## config.mk

```make
export PLATFORM = ihp-sg13g2
export DESIGN_NAME = sync_gen
export DESIGN_NICKNAME = d
export VERILOG_FILES = /design/src/rtl/sync_gen.sv
export SDC_FILE = /design/constraint.sdc
export NUM_CORES = 1
export LEC_CHECK = 0
export BUFFER_PORTS_ARGS = -buffer_cell sg13g2_buf_2
export CELL_PAD_IN_SITES_DETAIL_PLACEMENT = 2
export CELL_PAD_IN_SITES_GLOBAL_PLACEMENT = 2
export CORE_MARGIN = 24
export CORE_UTILIZATION = 39
export CTS_BUF_LIST = sg13g2_buf_16
export DETAILED_ROUTE_END_ITERATION = 6
export PLACE_DENSITY_LB_ADDON = 0.15
export SYNTH_ARGS = -nofsm -noshare
export SYNTH_HDL_FRONTEND = slang
export SYNTH_SLANG_ARGS = --single-unit
```

## constraint.sdc

```tcl
create_clock -name clk_10m -period 2.7 [get_ports clk_10m]
set_input_delay 0.54 -clock clk_10m [delete_from_list [all_inputs] [get_ports clk_10m]]
set_output_delay 0.54 -clock clk_10m [all_outputs]
set_load 0.005 [all_outputs]
```

## src/rtl/sync_gen.sv

```systemverilog
// ADC conversion-start generator: programmable period/width sync pulse with
// continuous and burst modes, frame-boundary config updates.
//
// state | meaning
// IDLE  | sync low, waiting for enable (continuous) or start (burst)
// RUN   | phase counter cycling 0..P-1, sync high for cnt < W
module sync_gen #(
   parameter int CNT_W      = 16,
   parameter int BURST_W    = 16,
   parameter int DEF_PERIOD = 200,
   parameter int DEF_WIDTH  = 24
) (
   input  logic               clk_10m,
   input  logic               rst,
   input  logic               enable,
   input  logic               mode,
   input  logic               start,
   input  logic [BURST_W-1:0] burst_len,
   input  logic [CNT_W-1:0]   cfg_period,
   input  logic [CNT_W-1:0]   cfg_width,
   input  logic               cfg_load,
   output logic               sync,
   output logic               sync_rise,
   output logic               busy,
   output logic               done,
   output logic               cfg_err,
   output logic [BURST_W-1:0] sample_cnt
);

   typedef enum logic {IDLE, RUN} state_t;

   state_t             state_q, state_d;
   logic [CNT_W-1:0]   cnt_q, cnt_d;
   logic [CNT_W-1:0]   per_q, per_d, wid_q, wid_d;
   logic [CNT_W-1:0]   pper_q, pper_d, pwid_q, pwid_d;
   logic               pend_q, pend_d;
   logic               mode_q, mode_d;
   logic [BURST_W-1:0] left_q, left_d;
   logic [BURST_W-1:0] smp_q, smp_d;
   logic               sync_q, sync_d, rise_q, rise_d;
   logic               busy_q, busy_d, done_q, done_d, err_q, err_d;
   logic               cfg_ok, frame_end;

   always_comb begin
      state_d = state_q;
      cnt_d   = cnt_q;
      per_d   = per_q;
      wid_d   = wid_q;
      pper_d  = pper_q;
      pwid_d  = pwid_q;
      pend_d  = pend_q;
      mode_d  = mode_q;
      left_d  = left_q;
      smp_d   = smp_q;
      err_d   = err_q;
      done_d  = 1'b0;
      sync_d  = 1'b0;

      cfg_ok    = (cfg_period >= CNT_W'(2)) && (cfg_width != '0) && (cfg_width < cfg_period);
      frame_end = (state_q == RUN) && (cnt_q == per_q - CNT_W'(1));

      if (frame_end && pend_q) begin
         per_d  = pper_q;
         wid_d  = pwid_q;
         pend_d = 1'b0;
      end

      // A load landing on the boundary wins over an older pending one.
      if (cfg_load) begin
         if (cfg_ok) begin
            err_d = 1'b0;
            if (state_q == IDLE || frame_end) begin
               per_d  = cfg_period;
               wid_d  = cfg_width;
               pend_d = 1'b0;
            end else begin
               pper_d = cfg_period;
               pwid_d = cfg_width;
               pend_d = 1'b1;
            end
         end else begin
            err_d = 1'b1;
         end
      end

      case (state_q)
         IDLE: begin
            cnt_d = '0;
            if (enable && !mode) begin
               state_d = RUN;
               mode_d  = 1'b0;
            end else if (enable && mode && start) begin
               if (burst_len == '0) begin
                  done_d = 1'b1;
               end else begin
                  state_d = RUN;
                  mode_d  = 1'b1;
                  left_d  = burst_len;
               end
            end
         end
         RUN: begin
            sync_d = (cnt_q < wid_q);
            if (cnt_q == '0) smp_d = smp_q + BURST_W'(1);
            if (frame_end) begin
               cnt_d = '0;
               if (mode_q) begin
                  left_d = left_q - BURST_W'(1);
                  if (left_q == BURST_W'(1)) begin
                     state_d = IDLE;
                     done_d  = 1'b1;
                  end else if (!enable) begin
                     state_d = IDLE;
                  end
               end else if (!enable) begin
                  state_d = IDLE;
               end
            end else begin
               cnt_d = cnt_q + CNT_W'(1);
            end
         end
         default: state_d = IDLE;
      endcase

      rise_d = sync_d & ~sync_q;
      busy_d = (state_d == RUN);
   end

   always_ff @(posedge clk_10m) begin
      if (rst) begin
         state_q <= IDLE;
         cnt_q   <= '0;
         per_q   <= CNT_W'(DEF_PERIOD);
         wid_q   <= CNT_W'(DEF_WIDTH);
         pper_q  <= '0;
         pwid_q  <= '0;
         pend_q  <= 1'b0;
         mode_q  <= 1'b0;
         left_q  <= '0;
         smp_q   <= '0;
         sync_q  <= 1'b0;
         rise_q  <= 1'b0;
         busy_q  <= 1'b0;
         done_q  <= 1'b0;
         err_q   <= 1'b0;
      end else begin
         state_q <= state_d;
         cnt_q   <= cnt_d;
         per_q   <= per_d;
         wid_q   <= wid_d;
         pper_q  <= pper_d;
         pwid_q  <= pwid_d;
         pend_q  <= pend_d;
         mode_q  <= mode_d;
         left_q  <= left_d;
         smp_q   <= smp_d;
         sync_q  <= sync_d;
         rise_q  <= rise_d;
         busy_q  <= busy_d;
         done_q  <= done_d;
         err_q   <= err_d;
      end
   end

   assign sync       = sync_q;
   assign sync_rise  = rise_q;
   assign busy       = busy_q;
   assign done       = done_q;
   assign cfg_err    = err_q;
   assign sample_cnt = smp_q;

endmodule

```

==> flow_metrics.env, run 1 <==
export IMPL_die_area_sq_um=54900
export IMPL_critical_path_stages=12
export IMPL_metal4_wirelength_microns=370
export IMPL_crit_path_top_delay_cell="sg13g2_and3_1"
export IMPL_clkSinkCount=119
export IMPL_delay_of_the_slowest_cell_on_the_worst_path_ns=0.23
export IMPL_drt_pass1_iter_count=4
export IMPL_timing_final_crit_share_pct=89.4
export IMPL_start_kind="register"
export IMPL_drv_slew=0
export IMPL_tightest_slew_ns=0.505
export IMPL_crit_start="per_q[5]"
export IMPL_post_route_cells_drive_above_1_share_pct=12.1
export IMPL_timing_hold_violations_final=0
export IMPL_hold_fix_buffer_count_after_cts=0
export IMPL_grt_ovfl_total=0
export IMPL_max_cap_violations=0
export IMPL_cts_made_buffers=49
export IMPL_finClkSkew_ns=0.00442
export IMPL_floorplan_initialDensity_pct=40.0
export IMPL_timing_setup_tns_ns=0
export IMPL_io_pin_count=75
export IMPL_well_tap_count=0
export IMPL_yosys_reg_bits=119
export IMPL_fp_row_count=48
export IMPL_portBuffers=74
export IMPL_clock_fmax_mhz=414
export IMPL_synthesis_instances=923
export IMPL_synth_area_sq_um=13500
export IMPL_rsz0062_at_grt="no"
export IMPL_clock_path_buffers=3
export IMPL_crit_end="pwid_q[2]"
export IMPL_pwr_density_cell_nw_per_um2=380
export IMPL_synth_seq_area_share_pct=43.1
export IMPL_required_time_at_the_endpoint_of_the_critical_path_ns=2.85
export IMPL_vias=7137
export IMPL_timing_critical_path_cells="nor3_1 > and3_1 > buf_1 > nand4_1 > and4_1 > a21oi_2 > a21o_2 > buf_4 > buf_1 > buf_1 > o21ai_1 > a21oi_1"
export IMPL_antenna_left=0
export IMPL_cts_htree_levels=5
export IMPL_synth_distinct_cells=35
export IMPL_post_synth_top_count_cell="sg13g2_dfrbpq_1"
export IMPL_regToRegEndpoint="pwid_q[2]"
export IMPL_max_vdd_ir_drop_mv=6.92
export IMPL_critical_path_max_fanout=8
export IMPL_place_detailed_hpwl_microns=27500
export IMPL_yosysWarnings=1
export IMPL_hold_path_cell_count=1
export IMPL_global_route_wire_length_before_repair_microns=56300
export IMPL_drv_fanout=1
export IMPL_core_area_sq_um=33800
export IMPL_worstSetupPathType="reg2reg"
export IMPL_drcViolationCount=0
export IMPL_tritoncts="built"
export IMPL_ff_to_ff_setup_slack_ns=0.29
export IMPL_grt_start_max_net_pins=17
export IMPL_placement_setup_worst_slack_ns=0.247
export IMPL_worst_r2r_path_depth=12
export IMPL_crit_reg2reg_launch="per_q[5]"
export IMPL_fin_ws_ns=0.285
export IMPL_first_global_vias=7805
export IMPL_detail_route_iter0_violations=322
export IMPL_chipHeight_microns=234
export IMPL_critical_path_most_common_cell="sg13g2_buf_1"
export IMPL_synthDominantCellAreaShare_pct=43.1
export IMPL_routed_wire_length_per_instance_microns=31.0
export IMPL_report_final_setup_viol=0
export IMPL_run_status="finished with violations"
export IMPL_totalWireLength_microns=36200
export IMPL_min_period_ns=2.41
export IMPL_grt_util_all_layers_pct=8.90
export IMPL_ys_dominant_reg_cell="sg13g2_dfrbpq_1"
export IMPL_clk_pin_slew_worst_paths_ns=0.02
export IMPL_cellLeakagePower_uw=1.12
export IMPL_cts_post_setup_buffers_inserted=0
export IMPL_clockRootBuffer="sg13g2_buf_16"
export IMPL_synthTopCellsByArea="sg13g2_dfrbpq_1 (43%), sg13g2_a21oi_1 (7.6%), sg13g2_o21ai_1 (5.7%)"
export IMPL_violations="fanout limit"
export IMPL_grt_antenna_before_repair=0
export IMPL_timing_critical_path_to_type="register"
export IMPL_critPathArrivalTime_ns=2.56
export IMPL_crit_buf_inv=4
export IMPL_finalNetCount=1217
export IMPL_worst_hold_path_class="reg2reg"
export IMPL_area_growth_syn_to_layout_pct=26.9
export IMPL_viasPerCell=6.10
export IMPL_synth_avg_cell_area_sq_um=14.7
export IMPL_maxSlewHeadroom_pct=79.9
export IMPL_antenna_cells=0
export IMPL_worst_skew_pair_later_pin_latency_ns=0.29
export IMPL_chipWidth_microns=234
export IMPL_synthTopCellsByCount="sg13g2_dfrbpq_1 (119), sg13g2_a21oi_1 (114), sg13g2_nor2_1 (88)"
export IMPL_synth_top_area_cell="sg13g2_dfrbpq_1"
export IMPL_critical_path_top_delay_family="simple AND/OR/NAND/NOR gates"
export IMPL_globalplace_congestion=0.502
export IMPL_metal3_length_microns=15700
export IMPL_ctsResizeCount=0
export IMPL_detail_route_wirelength_metal2_microns=20100
## registers in the layout, summed over array words and instances, names as in the netlist, 16 cells and up
name / cells
cnt_q: 16
left_q: 16
per_q: 16
pper_q: 16
pwid_q: 16
sample_cnt: 16
wid_q: 16
## final cells by class
class                           count  area (sq um)
Multi-Input combinational cell    654          6540
Inverter                           57           310
Clock inverter                      9          49.0
Fill cell                        2164         16600
Timing Repair Buffer              163          1340
Clock buffer                       49          2220
Tie cell                          119           864
Sequential cell                   119          5830
## stage by stage
step | utilization (%) | std cells | hold WS, ns | cell area [sq um] | power (uW)
floorplan | - | 1041 | 0.235 | 14400 | 2840
global placement | 44.1 | 1112 | 0.235 | 14900 | 2990
detailed placement | 44.1 | 1112 | 0.236 | 14900 | 3010
CTS | 50.8 | 1170 | 0.242 | 17200 | 6530
global route | 50.8 | 1170 | 0.250 | 17200 | 6700
finish | 50.8 | 1170 | 0.239 | 17200 | 6520
## placed cells by master, fill, tap and decap left out
| cell | count |
|---|---|
| sg13g2_and3_1 | 5 |
| sg13g2_nor4_1 | 22 |
| sg13g2_a21oi_1 | 114 |
| sg13g2_nor2b_1 | 26 |
| sg13g2_or4_1 | 2 |
| sg13g2_nor2_1 | 88 |
| sg13g2_a21o_2 | 1 |
| sg13g2_and4_1 | 9 |
| sg13g2_or2_1 | 5 |
| sg13g2_a221oi_1 | 39 |
| sg13g2_or3_1 | 1 |
| sg13g2_buf_2 | 81 |
| sg13g2_nand2b_1 | 30 |
| sg13g2_buf_16 | 49 |
| sg13g2_mux2_1 | 13 |
| sg13g2_nand3b_1 | 5 |
| sg13g2_nand2_2 | 4 |
| sg13g2_o21ai_1 | 85 |
| sg13g2_buf_4 | 2 |
| sg13g2_xor2_1 | 16 |
| sg13g2_nand4_1 | 28 |
| sg13g2_xnor2_1 | 24 |
| sg13g2_a22oi_1 | 8 |
| sg13g2_nor4_2 | 2 |
| sg13g2_nand2_1 | 30 |
| sg13g2_nor3_1 | 22 |
| sg13g2_nand3_1 | 52 |
| sg13g2_inv_1 | 66 |
| sg13g2_and2_1 | 15 |
| sg13g2_dfrbpq_1 | 119 |
| sg13g2_a21oi_2 | 1 |
| sg13g2_tiehi | 119 |
| sg13g2_a21o_1 | 6 |
| sg13g2_buf_1 | 80 |
| sg13g2_nor3_2 | 1 |
## per-layer routing
layer	share of wire, %	up-vias	track usage [%]
Metal5	0.055	-	0
Metal4	1.0	3	0
Metal3	43	76	14.0
Metal2	56	3360	22.5
Metal1	-	3698	-
## worst min path at each step
stage / to / from / slack, ns
2_1_floorplan: sync_rise / sync / 0.24
3_3_place_gp: sync_rise / sync / 0.24
3_5_place_dp: sync_rise / sync / 0.24
4_1_cts: sync_rise / sync / 0.24
5_1_grt: sync_rise / sync / 0.25
6_report: sync_rise / sync / 0.24
## where the power goes
part / internal, uW / total [uW] / switching, uW
Sequential: 2480 / 2510 / 38.3
Combinational: 163 / 492 / 329
Clock: 2630 / 3510 / 874
Total: 5270 / 6520 / 1240
## cells by family after synthesis
logic type | Yosys count | share of synthesized area, %
AOI/OAI and AO/OA | 254 | 18.9
xor gates and xnor gates | 40 | 4.29
and+or+nand+nor | 347 | 23.4
buffers and inverters | 149 | 8.49
muxes | 13 | 1.74
DFF | 119 | 43.1
other | 1 | 0.0536
Power figures use the tool's default switching activity.
==> run 2: changes to the inputs <==
==> constraint.sdc (replaced) <==
create_clock -name clk_10m -period 2.3 [get_ports clk_10m]
set_input_delay 0.345 -clock clk_10m [delete_from_list [all_inputs] [get_ports clk_10m]]
set_output_delay 0.345 -clock clk_10m [all_outputs]
set_load 0.005 [all_outputs]
==> run 2 against run 1 <==
Net effect:
- the run still ends with fanout limit unresolved
- fmax grew 11%
- sequential share of layout area decreased by 0.40 points
- setup slack got worse by 0.16 ns
- global-route usage up 0.41 points
- first-iteration DRC count rose by 7.8%
- clock-buffer cell count did not move
- routed wire length rose by 5.2%
- clock power grew 18%
- critical path type unchanged
- critical endpoint is now pwid_q[8]
- largest cell class unchanged
==> flow_metrics.env, run 2 (synthesized netlist as in run 1, its figures left out) <==
export IMPL_grt_start_max_net_pins=17
export IMPL_hold_path_cell_count=1
export IMPL_hold_fix_buffer_count_after_cts=0
export IMPL_vias=7348
export IMPL_antenna_cells=0
export IMPL_clk_pin_slew_worst_paths_ns=0.02
export IMPL_clock_fmax_mhz=460
export IMPL_timing_critical_path_to_type="register"
export IMPL_chipWidth_microns=234
export IMPL_metal3_length_microns=16300
export IMPL_p_total_uw=7700
export IMPL_finClkSkew_ns=0.00557
export IMPL_portBuffers=74
export IMPL_cts_made_buffers=49
export IMPL_tritoncts="built"
export IMPL_fp_row_count=48
export IMPL_drt_pass1_iter_count=4
export IMPL_grt_antenna_before_repair=0
export IMPL_drv_slew=0
export IMPL_start_kind="register"
export IMPL_area_growth_syn_to_layout_pct=28.4
export IMPL_place_detailed_hpwl_microns=27900
export IMPL_timing_final_crit_share_pct=94.6
export IMPL_detail_route_wirelength_metal2_microns=21300
export IMPL_drcViolationCount=0
export IMPL_metal4_wirelength_microns=507
export IMPL_drv_fanout=1
export IMPL_worst_r2r_path_depth=11
export IMPL_critical_path_max_fanout=8
export IMPL_viasPerCell=6.18
export IMPL_max_vdd_ir_drop_mv=6.58
export IMPL_core_area_sq_um=33800
export IMPL_worst_skew_pair_later_pin_latency_ns=0.29
export IMPL_crit_start="per_q[0]"
export IMPL_chipHeight_microns=234
export IMPL_grt_util_all_layers_pct=9.31
export IMPL_required_time_at_the_endpoint_of_the_critical_path_ns=2.46
export IMPL_global_route_wire_length_before_repair_microns=58400
export IMPL_clkSinkCount=119
export IMPL_well_tap_count=0
export IMPL_report_final_setup_viol=0
export IMPL_routed_wire_length_per_instance_microns=32.1
export IMPL_first_global_vias=7991
export IMPL_totalWireLength_microns=38100
export IMPL_whs_endpoint="sync_rise"
export IMPL_io_pin_count=75
export IMPL_cellLeakagePower_uw=1.11
export IMPL_run_status="finished with violations"
export IMPL_placement_setup_worst_slack_ns=0.0826
export IMPL_finalNetCount=1236
export IMPL_worst_hold_path_class="reg2reg"
export IMPL_timing_hold_violations_final=0
export IMPL_antenna_left=0
export IMPL_regToRegEndpoint="pwid_q[8]"
export IMPL_worstSetupPathType="reg2reg"
export IMPL_die_area_sq_um=54900
export IMPL_grt_ovfl_total=0
export IMPL_clock_path_buffers=3
export IMPL_violations="fanout limit"
export IMPL_timing_setup_tns_ns=0
export IMPL_cts_htree_levels=5
export IMPL_holdCritStartpoint="sync"
export IMPL_globalplace_congestion=0.499
export IMPL_maxSlewHeadroom_pct=87.7
export IMPL_pwr_density_cell_nw_per_um2=443
export IMPL_post_route_cells_drive_above_1_share_pct=12.6
export IMPL_tightest_slew_ns=0.308
export IMPL_clockRootBuffer="sg13g2_buf_16"
export IMPL_floorplan_initialDensity_pct=40.0
export IMPL_critPathArrivalTime_ns=2.33
export IMPL_top_library_cells_by_usage_in_the_layout_fill_and_taps_aside="sg13g2_dfrbpq_1 (119), sg13g2_tiehi (119), sg13g2_a21oi_1 (113)"
export IMPL_min_period_ns=2.17
export IMPL_max_cap_violations=0
export IMPL_detail_route_iter0_violations=347
export IMPL_ff_to_ff_setup_slack_ns=0.13
export IMPL_fin_ws_ns=0.125
export IMPL_crit_reg2reg_launch="per_q[0]"
[run 2: cell count changes in the layout (fill, tap and decap cells not counted)]
cell            delta
sg13g2_nor3_2      +1
sg13g2_nor3_1      -1
sg13g2_buf_2       +4
sg13g2_a21oi_1     -1
sg13g2_buf_1      +12
sg13g2_a21oi_2     +1
sg13g2_buf_8       +3
[run 2: stage by stage]
stage | hold WS [ns] | instance area, sq um | utilization (%) | std cells
6_report | 0.242 | 17400 | 51.4 | 1189
5_1_grt | 0.255 | 17400 | 51.4 | 1189
4_1_cts | 0.243 | 17300 | 51.3 | 1186
3_5_place_dp | 0.236 | 15100 | 44.6 | 1128
3_3_place_gp | 0.233 | 15100 | 44.6 | 1128
2_1_floorplan | 0.235 | 14400 | - | 1041
[run 2: worst max-delay path, cell delays in order (launching register included)]
cell	delay, ns
sg13g2_dfrbpq_1	0.22
sg13g2_nor4_2	0.20
sg13g2_buf_2	0.17
sg13g2_a21o_1	0.12
sg13g2_nand4_1	0.17
sg13g2_nor2_1	0.09
sg13g2_and4_1	0.27
sg13g2_a21o_2	0.22
sg13g2_buf_2	0.16
sg13g2_buf_1	0.20
sg13g2_o21ai_1	0.12
sg13g2_a21oi_1	0.11
[run 2: worst max-delay path by stage]
| stage | end | slack (ns) | depth (start not counted) |
|---|---|---|---|
| final | pwid_q[8] | 0.13 | 11 |
| after CTS | left_q[2] | 0.05 | 12 |
| after detailed placement | per_q[6] | 0.08 | 11 |
| after floorplan | per_q[0] | 0.40 | 12 |
| after global routing | left_q[14] | -0.009 | 12 |
| after global placement | pper_q[12] | 0.17 | 12 |
[run 2: power breakdown]
part	switching, uW	internal [uW]	total (uW)
sequential	47.0	2910	2950
clock	1050	3090	4140
combinational	397	207	604
[run 2: cell type report]
class / count / area [sq um]
fill: 2168 / 16400
multi-input combinational: 654 / 6560
sequential: 119 / 5830
clock buffer: 49 / 2220
timing repair buffer: 182 / 1540
tie: 119 / 864
inverter: 57 / 310
clock inverter: 9 / 49.0
[run 2: timing repair]
item | in CTS | in global routing
gates resized for setup | 0 | 7
setup endpoints to repair | 0 | 61
setup buffers | 0 | 3
[run 2: metal layers]
layer	global-route usage, %	vias to the layer above	part of all wire, %
Metal5	0	-	0
Metal3	14.2	95	43
Metal1	-	3751	-
Metal4	0.0398	0	1.3
Metal2	24.0	3502	56
==> run 3: changes to the inputs <==
--- a/config.mk
+++ b/config.mk
@@ -8,8 +8,8 @@
 export BUFFER_PORTS_ARGS = -buffer_cell sg13g2_buf_2
 export CELL_PAD_IN_SITES_DETAIL_PLACEMENT = 2
 export CELL_PAD_IN_SITES_GLOBAL_PLACEMENT = 2
-export CORE_MARGIN = 24
-export CORE_UTILIZATION = 39
+export CORE_MARGIN = 30
+export CORE_UTILIZATION = 35
 export CTS_BUF_LIST = sg13g2_buf_16
 export DETAILED_ROUTE_END_ITERATION = 6
 export PLACE_DENSITY_LB_ADDON = 0.15
==> constraint.sdc (replaced) <==
create_clock -name clk_10m -period 1.8 [get_ports clk_10m]
set_input_delay 0.18 -clock clk_10m [delete_from_list [all_inputs] [get_ports clk_10m]]
set_output_delay 0.18 -clock clk_10m [all_outputs]
set_load 0.005 [all_outputs]
==> run 3 against run 2 <==
Net effect:
- the flow finishes with violations (fanout limit, setup timing)
- global-route usage down 1.6 points
- clock power rose by 28%
- setup slack lost 0.18 ns
- routed wire length rose by 3.9%
- power grew 29%
- sequential share of layout area is 2.4 points lower
- clock-buffer cell count did not move
- register-to-register slack got worse by 0.18 ns
- sequential power rose by 28%
- first-iteration DRC count down 0.29%
- fmax rose by 17%
- design area is 7.7% higher
- critical endpoint is now per_q[2]
- largest cell class unchanged
- largest power group unchanged
==> flow_metrics.env, run 3 (synthesized netlist as in run 1, its figures left out) <==
export IMPL_portBuffers=74
export IMPL_first_global_vias=8061
export IMPL_detail_route_wirelength_metal2_microns=22500
export IMPL_detail_route_iter0_violations=346
export IMPL_worst_hold_path_class="in2reg"
export IMPL_totalWireLength_microns=39600
export IMPL_clk_pin_slew_worst_paths_ns=0.02
export IMPL_globalplace_congestion=0.514
export IMPL_vias=7468
export IMPL_p_sw_share_pct=19.3
export IMPL_cts_made_buffers=49
export IMPL_area_growth_syn_to_layout_pct=38.3
export IMPL_required_time_at_the_endpoint_of_the_critical_path_ns=1.93
export IMPL_fp_row_count=51
export IMPL_crit_path_top_delay_cell="sg13g2_a221oi_1"
export IMPL_metal4_wirelength_microns=670
export IMPL_critical_path_max_fanout=8
export IMPL_clock_fmax_mhz=539
export IMPL_global_route_wire_length_before_repair_microns=58200
export IMPL_holdCritStartpoint="cfg_period[0]"
export IMPL_timing_critical_path_cells="nor4_2 > buf_2 > buf_2 > xnor2_1 > nor3_2 > or3_1 > buf_1 > and3_1 > buf_4 > buf_4 > a21oi_1 > a21oi_2 > a221oi_1"
export IMPL_fin_ws_ns=-0.0555
export IMPL_finalNetCount=1310
export IMPL_place_area_sq_um=15800
export IMPL_worst_skew_pair_later_pin_latency_ns=0.29
export IMPL_max_cap_violations=0
export IMPL_chipHeight_microns=257
export IMPL_timing_critical_path_to_type="register"
export IMPL_max_vdd_ir_drop_mv=7.29
export IMPL_chipWidth_microns=257
export IMPL_drcViolationCount=0
export IMPL_clkSinkCount=119
export IMPL_worst_r2r_path_depth=13
export IMPL_drv_slew=0
export IMPL_internal_power_uw=8040
export IMPL_part_of_the_power_in_combinational_logic_pct=9.2
export IMPL_grt_ovfl_total=0
export IMPL_multiInputGateArea_sq_um=6690
export IMPL_antenna_left=0
export IMPL_finClkSkew_ns=0.0101
export IMPL_share_clk_of_total_power_pct=53.0
export IMPL_rsz0062_at_grt="yes"
export IMPL_well_tap_count=0
export IMPL_area_sequential_sq_um=5830
export IMPL_hold_path_cell_count=3
export IMPL_routed_wire_length_per_instance_microns=31.3
export IMPL_clock_path_buffers=3
export IMPL_violations="fanout limit, setup timing"
export IMPL_cts_htree_levels=5
export IMPL_share_seq_of_total_power_pct=37.8
export IMPL_antenna_cells=0
export IMPL_maxSlewHeadroom_pct=88.6
export IMPL_final_hold_worst_slack_ns=0.0929
export IMPL_min_period_ns=1.86
export IMPL_final_area_sq_um=18700
export IMPL_regToRegEndpoint="per_q[2]"
export IMPL_die_area_sq_um=65900
export IMPL_crit_reg2reg_launch="per_q[3]"
export IMPL_report_final_setup_viol=28
export IMPL_layout_cells_most_common="sg13g2_tiehi"
export IMPL_cellLeakagePower_uw=1.30
export IMPL_io_pin_count=75
export IMPL_power_switching_uw=1920
export IMPL_grt_util_all_layers_pct=7.71
export IMPL_clockRootBuffer="sg13g2_buf_16"
export IMPL_p_total_uw=9960
export IMPL_fill_cells=2449
export IMPL_drv_fanout=1
export IMPL_top_library_cells_by_usage_in_the_layout_fill_and_taps_aside="sg13g2_tiehi (119), sg13g2_dfrbpq_1 (117), sg13g2_buf_1 (107)"
export IMPL_tritoncts="built"
export IMPL_core_area_sq_um=37800
export IMPL_floorplan_initialDensity_pct=35.7
export IMPL_grt_antenna_before_repair=0
export IMPL_whs_endpoint="pper_q[0]"
export IMPL_timing_hold_violations_final=0
export IMPL_tightest_slew_ns=0.285
export IMPL_delay_of_the_slowest_cell_on_the_worst_path_ns=0.21
export IMPL_hold_fix_buffer_count_after_cts=0
export IMPL_timing_final_crit_share_pct=103
export IMPL_run_status="finished with violations"
export IMPL_placement_setup_worst_slack_ns=-0.131
export IMPL_pwr_density_cell_nw_per_um2=532
export IMPL_start_kind="register"
export IMPL_critPathArrivalTime_ns=1.98
export IMPL_place_detailed_hpwl_microns=29700
export IMPL_metal3_length_microns=16400
export IMPL_worstSetupPathType="reg2reg"
export IMPL_viasPerCell=5.91
export IMPL_layout_utilization_pct=49.4
export IMPL_ff_to_ff_setup_slack_ns=-0.06
export IMPL_post_route_cells_drive_above_1_share_pct=18.8
export IMPL_grt_start_max_net_pins=17
export IMPL_drt_pass1_iter_count=5
==> run 3: changes by cell type in the layout (fill, tap and decap cells not counted), moves of 5 or more <==
cell	delta
sg13g2_buf_2	+17
sg13g2_buf_4	+18
sg13g2_a21oi_1	-11
sg13g2_buf_16	+5
sg13g2_a21oi_2	+11
sg13g2_buf_8	+19
sg13g2_buf_1	+15
==> run 3: worst max-delay path, delay by kind of cell, from the launching register on <==
family	cells	cell delay [ns]
DFF	1	0.18
buffers and inverters	5	0.54
and+or+nand+nor	4	0.46
AOI/OAI and AO/OA	3	0.37
xor gates and xnor gates	1	0.14
==> run 3: layout make-up <==
| class | instances | area share [%] |
|---|---|---|
| clock buffers | 49 | 11.9 |
| clock inverters | 10 | 0.291 |
| inverters | 57 | 1.66 |
| multi-input cells | 654 | 35.7 |
| flip-flops and latches | 119 | 31.2 |
| tie cells | 119 | 4.62 |
| repair buffers | 256 | 14.6 |
==> run 3: power groups by stage <==
stage	clock network, uW	registers (uW)	logic, uW
floorplan	0	3770	488
global placement	0	3790	813
detailed placement	0	3790	828
CTS	5310	3770	849
global route	5460	3780	1010
finish	5280	3770	913
==> run 3: worst max path at each step <==
stage,startpoint,endpoint,cells after the start
floorplan,per_q[1],per_q[0],12
global placement,per_q[3],per_q[15],10
detailed placement,per_q[3],per_q[2],10
CTS,per_q[3],per_q[15],11
global route,per_q[3],per_q[15],12
finish,per_q[3],per_q[2],13
==> run 3: per-layer routing <==
metal | global-route usage, % | share of wire, % | vias to the layer above
Metal5 | 0 | 0 | -
Metal1 | - | - | 3895
Metal2 | 19.6 | 57 | 3470
Metal3 | 12.0 | 41 | 103
Metal4 | 0.0917 | 1.7 | 0
==> run 3: repair_timing <==
| item | CTS | global route |
|---|---|---|
| resized for setup | 18 | 53 |
| setup buffers | 9 | 16 |
| gates cloned | 0 | 0 |
| setup endpoints to repair | 91 | 104 |
| hold endpoints to repair | 0 | 0 |
| pin swaps | 16 | 34 |
==> run 3: metrics by stage <==
stage                     std cells  setup TNS, ns
after floorplan                1041          -1.00
after global placement         1182         -0.577
after detailed placement       1182          -2.82
after CTS                      1249         -0.117
after global routing           1264         -12.33
final                          1264         -0.674
